===== src/rtl/msrv_32_store_buffer.sv =====
// msrv_32 store buffer: formats stores into a DEPTH-entry FIFO and drains it onto AHB-lite.
// Optional define MSRV32_STORE_MISALIGN_CHECK_EN rejects misaligned half/word stores.
module msrv_32_store_buffer #(
    parameter int DEPTH  = 4,
    parameter int ADDR_W = 32
) (
    input  logic                   ms_riscv32_mp_clk_in,
    input  logic                   ms_riscv32_mp_rst_in,
    input  logic                   st_valid_in,
    output logic                   st_ready_out,
    input  logic [1:0]             funct3_in,
    input  logic [ADDR_W-1:0]      iaddr_in,
    input  logic [31:0]            rs2_in,
    output logic                   st_err_out,
    input  logic [ADDR_W-1:0]      ld_addr_in,
    output logic                   ld_conflict_out,
    output logic [ADDR_W-1:0]      ahb_haddr_out,
    output logic [1:0]             ahb_htrans_out,
    output logic                   ahb_hwrite_out,
    output logic [2:0]             ahb_hsize_out,
    output logic [31:0]            ahb_hwdata_out,
    output logic [3:0]             ahb_wr_mask_out,
    input  logic                   ahb_ready_in,
    output logic                   empty_out,
    output logic [$clog2(DEPTH):0] count_out
);

    localparam int PW = $clog2(DEPTH);
    localparam int CW = PW + 1;

    typedef enum logic [1:0] {
        S_IDLE,
        S_ADDR,
        S_DATA
    } state_t;

    logic          clk;
    logic          rst_n;
    state_t        state;
    logic [PW-1:0] wr_ptr;
    logic [PW-1:0] rd_ptr;
    logic [CW-1:0] count_q;
    logic [CW-1:0] cnt_nxt;
    logic          full_q;
    logic          err_q;

    logic [ADDR_W-3:0] q_addr [DEPTH];
    logic [31:0]       q_data [DEPTH];
    logic [3:0]        q_mask [DEPTH];
    logic [1:0]        q_size [DEPTH];
    logic [DEPTH-1:0]  q_vld;
    logic [DEPTH-1:0]  vld_nxt;

    logic [31:0] fmt_data;
    logic [3:0]  fmt_mask;
    logic        illegal;
    logic        misalign;
    logic        reject;
    logic        push;
    logic        pop;
    logic        unused_ld_bits;

    assign clk   = ms_riscv32_mp_clk_in;
    assign rst_n = ms_riscv32_mp_rst_in;

    always_comb begin
        fmt_data = '0;
        fmt_mask = '0;
        illegal  = 1'b0;
        unique case (funct3_in)
            2'b00: begin
                fmt_data = {24'b0, rs2_in[7:0]} << {iaddr_in[1:0], 3'b000};
                fmt_mask = 4'b0001 << iaddr_in[1:0];
            end
            2'b01: begin
                fmt_data = {16'b0, rs2_in[15:0]} << {iaddr_in[1], 4'b0000};
                fmt_mask = iaddr_in[1] ? 4'b1100 : 4'b0011;
            end
            2'b10: begin
                fmt_data = rs2_in;
                fmt_mask = 4'b1111;
            end
            default: illegal = 1'b1;
        endcase
    end

`ifdef MSRV32_STORE_MISALIGN_CHECK_EN
    assign misalign = ((funct3_in == 2'b01) && iaddr_in[0]) ||
                      ((funct3_in == 2'b10) && (iaddr_in[1:0] != 2'b00));
`else
    assign misalign = 1'b0;
`endif

    assign reject  = illegal | misalign;
    assign push    = st_valid_in & st_ready_out & ~reject;
    assign pop     = (state == S_DATA) & ahb_ready_in;
    assign cnt_nxt = count_q + CW'(push) - CW'(pop);

    always_comb begin
        vld_nxt = q_vld;
        if (pop)
            vld_nxt[rd_ptr] = 1'b0;
        if (push)
            vld_nxt[wr_ptr] = 1'b1;
    end

    // Payload storage needs no reset; validity is tracked by q_vld.
    always_ff @(posedge clk) begin
        if (push) begin
            q_addr[wr_ptr] <= iaddr_in[ADDR_W-1:2];
            q_data[wr_ptr] <= fmt_data;
            q_mask[wr_ptr] <= fmt_mask;
            q_size[wr_ptr] <= funct3_in;
        end
    end

    always_ff @(posedge clk or negedge rst_n) begin
        if (!rst_n) begin
            state   <= S_IDLE;
            wr_ptr  <= '0;
            rd_ptr  <= '0;
            count_q <= '0;
            full_q  <= 1'b0;
            err_q   <= 1'b0;
            q_vld   <= '0;
        end else begin
            err_q   <= st_valid_in & reject;
            count_q <= cnt_nxt;
            full_q  <= (cnt_nxt == CW'(DEPTH));
            q_vld   <= vld_nxt;
            if (push)
                wr_ptr <= wr_ptr + PW'(1);
            if (pop)
                rd_ptr <= rd_ptr + PW'(1);
            unique case (state)
                S_IDLE: if (count_q != '0 || push) state <= S_ADDR;
                S_ADDR: if (ahb_ready_in) state <= S_DATA;
                S_DATA: if (ahb_ready_in)
                    state <= (cnt_nxt != '0) ? S_ADDR : S_IDLE;
                default: state <= S_IDLE;
            endcase
        end
    end

    always_comb begin
        ld_conflict_out = 1'b0;
        for (int i = 0; i < DEPTH; i++)
            if (q_vld[i] && q_addr[i] == ld_addr_in[ADDR_W-1:2])
                ld_conflict_out = 1'b1;
    end

    assign unused_ld_bits  = ^ld_addr_in[1:0];
    assign st_ready_out    = ~full_q;
    assign st_err_out      = err_q;
    assign count_out       = count_q;
    assign empty_out       = (count_q == '0) && (state == S_IDLE);
    assign ahb_htrans_out  = (state == S_ADDR) ? 2'b10 : 2'b00;
    assign ahb_hwrite_out  = (state == S_ADDR);
    assign ahb_haddr_out   = (state == S_ADDR) ? {q_addr[rd_ptr], 2'b00} : '0;
    assign ahb_hsize_out   = (state == S_ADDR) ? {1'b0, q_size[rd_ptr]} : 3'b000;
    assign ahb_hwdata_out  = (state == S_DATA) ? q_data[rd_ptr] : 32'h0;
    assign ahb_wr_mask_out = (state == S_DATA) ? q_mask[rd_ptr] : 4'h0;

endmodule


===== config.mk =====
export PLATFORM = asap7
export DESIGN_NAME = msrv_32_store_buffer
export DESIGN_NICKNAME = d
export VERILOG_FILES = /design/src/rtl/msrv_32_store_buffer.sv
export SDC_FILE = /design/constraint.sdc
export NUM_CORES = 1
export LEC_CHECK = 0
export BUFFER_PORTS_ARGS = -buffer_cell BUFx2_ASAP7_75t_R
export CAP_MARGIN = 20
export CORE_MARGIN = 1.2
export CORE_UTILIZATION = 50
export CORNER = BC
export CTS_CLUSTER_SIZE = 25
export DETAILED_ROUTE_END_ITERATION = 8
export PLACE_DENSITY = 0.73
export SETUP_SLACK_MARGIN = 5.0
export SYNTH_ARGS = -nofsm -noshare
export SYNTH_HDL_FRONTEND = slang
export SYNTH_SLANG_ARGS = --single-unit

===== constraint.sdc =====
# times in ps, capacitances in fF
create_clock -name ms_riscv32_mp_clk_in -period 719 [get_ports ms_riscv32_mp_clk_in]
set_input_delay 35.95 -clock ms_riscv32_mp_clk_in [delete_from_list [all_inputs] [get_ports ms_riscv32_mp_clk_in]]
set_output_delay 35.95 -clock ms_riscv32_mp_clk_in [all_outputs]
set_load 1 [all_outputs]

==> flow_metrics.env <==
export IMPL_syn_area_per_cell_um2=0.127
export IMPL_synth_seq_area_share_pct=38.8
export IMPL_antenna_left=0
export IMPL_grt_pass1_vias=14900
export IMPL_grt_remaining_overflow=0
export IMPL_max_cap_violations=0
export IMPL_cts_hold_buffers=101
export IMPL_cpPeakStageDelay_ps=51
export IMPL_die_x_um=23.3
export IMPL_synth_largest_type_area_fraction_pct=36.2
export IMPL_gp_congestion=0.594
export IMPL_vias=16700
export IMPL_wl_m4_um=657
export IMPL_relSlewSlack_pct=8.93
export IMPL_cts_setup_buffers=0
export IMPL_area_growth_pct=11.6
export IMPL_wirelength_um=5500
export IMPL_syn_inst=1729
export IMPL_switchingPower_uw=1260
export IMPL_intPower_uw=2500
export IMPL_drv_slew=0
export IMPL_synth_largest_area_cell="DFFHQNx1"
export IMPL_path_clk_slew_ps=13
export IMPL_cts_tree="done"
export IMPL_worstPathArrival_ps=338
export IMPL_seqPwrFrac_pct=38.0
export IMPL_fp_dieArea_um2=545
export IMPL_final_fill_count=2278
export IMPL_clk_latency_ps=73
export IMPL_path_cells="BUFx6f > NAND2x1 > OA211x2 > OA21x2 > BUFx2"
export IMPL_fmax_mhz=2670
export IMPL_grt_pass1_wl_um=8180
export IMPL_async_flop_share_pct=5.23
export IMPL_clock_skew_ps=4.42
export IMPL_synthTopCellsByCount="272 x DFFHQNx1, 217 x NAND2x1, 184 x OA21x2"
export IMPL_wl_per_cell_um=2.59
export IMPL_cp_max_fo=116
export IMPL_ys_warn_count=1
export IMPL_core_area_um2=434
export IMPL_wl_m2_um=2080
export IMPL_dr_first_iter_drc_count=437
export IMPL_yosysMostFrequentCell="DFFHQNx1"
export IMPL_m3WireLength_um=2590
export IMPL_cts_root_buffer="BUFx4"
export IMPL_dp_hpwl_um=3570
export IMPL_critPathCaptureType="output port"
export IMPL_setup_tns_ps=0
export IMPL_period_needed_ps=374
export IMPL_synthTopCellsByArea="DFFHQNx1 36%, NAND2x1 8.7%, OA21x2 8.6%"
export IMPL_p_leak_uw=0.152
export IMPL_finalSetupViolCount=0
export IMPL_power_per_cell_area_nw_per_um2=15400
export IMPL_final_area_um2=245
export IMPL_fin_nets=2047
export IMPL_dr_pass1_iters=4
export IMPL_pin_count=183
export IMPL_synth_ff_latch_count=287
export IMPL_synth_cell_type_count=36
export IMPL_rows=77
export IMPL_vdd_ir_drop_max_uv=4780
export IMPL_max_slew_worst_pin_slew_ps=291
export IMPL_final_layout_size_suffix_gt1_share_pct=44.7
export IMPL_switching_share_pct=33.5
export IMPL_worstPathRequired_ps=683
export IMPL_fin_crit_sh_pct=52.0
export IMPL_post_cts_resized=0
export IMPL_mappedNetlistArea_um2=219
export IMPL_p_comb_share_pct=48.2
export IMPL_clkPwrFrac_pct=13.8
export IMPL_cp_slowest_cell="DFFASRHQNx1"
export IMPL_io_buffers=176
export IMPL_htree_num_levels=2
export IMPL_finalHoldViolCount=0
export IMPL_clk_path_buf_depth=3
export IMPL_placed_cell_area_um2=228
export IMPL_status="finished clean"
export IMPL_antenna_cells=0
export IMPL_rsz0062_at_grt="false"
export IMPL_clock_sinks=287
export IMPL_crit_path_start_kind="register"
export IMPL_synth_ff_type="DFFHQNx1"
export IMPL_hp_class="in -> reg"
export IMPL_grt_use_total_pct=11.9
export IMPL_post_route_drc_count=0
export IMPL_cts_made_buffers=35
export IMPL_via_per_inst=7.86
export IMPL_initial_utilization_pct=50.5
export IMPL_critPathKind="reg -> out"
export IMPL_die_height_um=23.3
export IMPL_grt_max_degree=128
-- flip-flops by register name (all words and copies together) (netlist names) --
signal / count
rd_ptr: 2
state: 2
q_vld: 4
q_data: 128
q_size: 8
q_mask: 16
wr_ptr: 2
st_err_out: 1
count_out: 3
full_q: 1
q_addr: 120
-- cell usage in the layout, fill, tap and decap left out, types with 3 or more instances in the layout --
| cell | instances |
|---|---|
| OA21x2 | 184 |
| BUFx8 | 31 |
| OAI22x1 | 16 |
| DFFASRHQNx1 | 15 |
| OR3x2 | 4 |
| AO221x1 | 9 |
| XNOR2x2 | 60 |
| OR5x1 | 5 |
| NAND2x1 | 217 |
| OR2x2 | 39 |
| XNOR2x1 | 11 |
| OR3x1 | 3 |
| DFFHQNx1 | 272 |
| OA211x2 | 137 |
| AND3x1 | 23 |
| BUFx4 | 6 |
| AO222x2 | 10 |
| BUFx4f | 12 |
| TIELOx1 | 4 |
| AND2x2 | 78 |
| OR4x1 | 26 |
| INVx1 | 168 |
| BUFx3 | 8 |
| AO22x1 | 27 |
| BUFx2 | 299 |
| NOR2x1 | 90 |
| AO32x1 | 8 |
| AO21x1 | 175 |
| TIEHIx1 | 15 |
-- final timing paths --
kind                                            from                end  slack, ps  cells after the start
worst max-delay path                       rd_ptr[0]  ahb_hwdata_out[8]        345                      5
worst min-delay path                    iaddr_in[19]      q_addr[2][17]          4                      4
worst max register to register                full_q       q_addr[0][9]        410                      7
worst min register to register              q_vld[0]           q_vld[0]         43                      1
max in group asynchronous       ms_riscv32_mp_rst_in           q_vld[2]        689                      5
min in group asynchronous       ms_riscv32_mp_rst_in       count_out[2]         13                      5
-- area by class of cell --
cell class	count	area (um2)	area share [%]
Clock buffer	62	8.75	3.58
Multi-Input combinational cell	1135	116	47.5
Timing Repair Buffer	297	21.9	8.96
Tie cell	19	0.831	0.340
Tap cell	154	4.49	1.84
Sequential cell	287	85.0	34.7
Inverter	169	7.41	3.03
Clock inverter	1	0.0729	0.0298
-- worst max-delay path: cells and delay by family, from the launching register on --
family / cells / cell delay, ps
and+or+nand+nor: 1 / 41
buffers and inverters: 2 / 42
AOI/OAI and AO/OA: 2 / 42
DFF: 1 / 51
-- layer usage --
layer,global-route usage [%],up-vias,part of all wire (%)
M5,2.47,2,3.1
M7,0,-,0
M1,-,6231,-
M3,23.6,1168,47
M2,28.9,9128,38
M4,3.21,162,12
M6,0,0,0.055
-- logic make-up (layout without fill, tap and decap cells) --
group | Yosys count | in the layout | share of synthesized area, %
buf+inv | 305 | 529 | 8.26
other cells | 2 | 19 | 0.0399
fa+ha+maj | 1 | 1 | 0.0931
simple gates | 491 | 491 | 19.9
xor+xnor | 72 | 72 | 5.34
compound gates | 571 | 571 | 27.6
flops | 287 | 287 | 38.8
-- power groups by stage --
stage | Combinational, uW | Sequential (uW) | Clock (uW)
finish | 1810 | 1430 | 517
global route | 1880 | 1440 | 541
CTS | 1790 | 1430 | 519
detailed placement | 1770 | 1440 | 0
global placement | 1750 | 1440 | 0
floorplan | 1540 | 1400 | 0
-- through the flow --
stage / cells / power (uW) / worst slack, ps / util [%] / hold slack (ps)
2_1_floorplan: 1746 / 2940 / 471 / - / 19.0
3_3_place_gp: 1950 / 3190 / 403 / 52.4 / 41.3
3_5_place_dp: 1950 / 3210 / 398 / 52.4 / 41.5
4_1_cts: 2114 / 3730 / 353 / 56.2 / 0.179
5_1_grt: 2124 / 3870 / 333 / 56.3 / 0.246
6_report: 2124 / 3760 / 345 / 56.3 / 3.60
(Power assumes the default switching activity.)
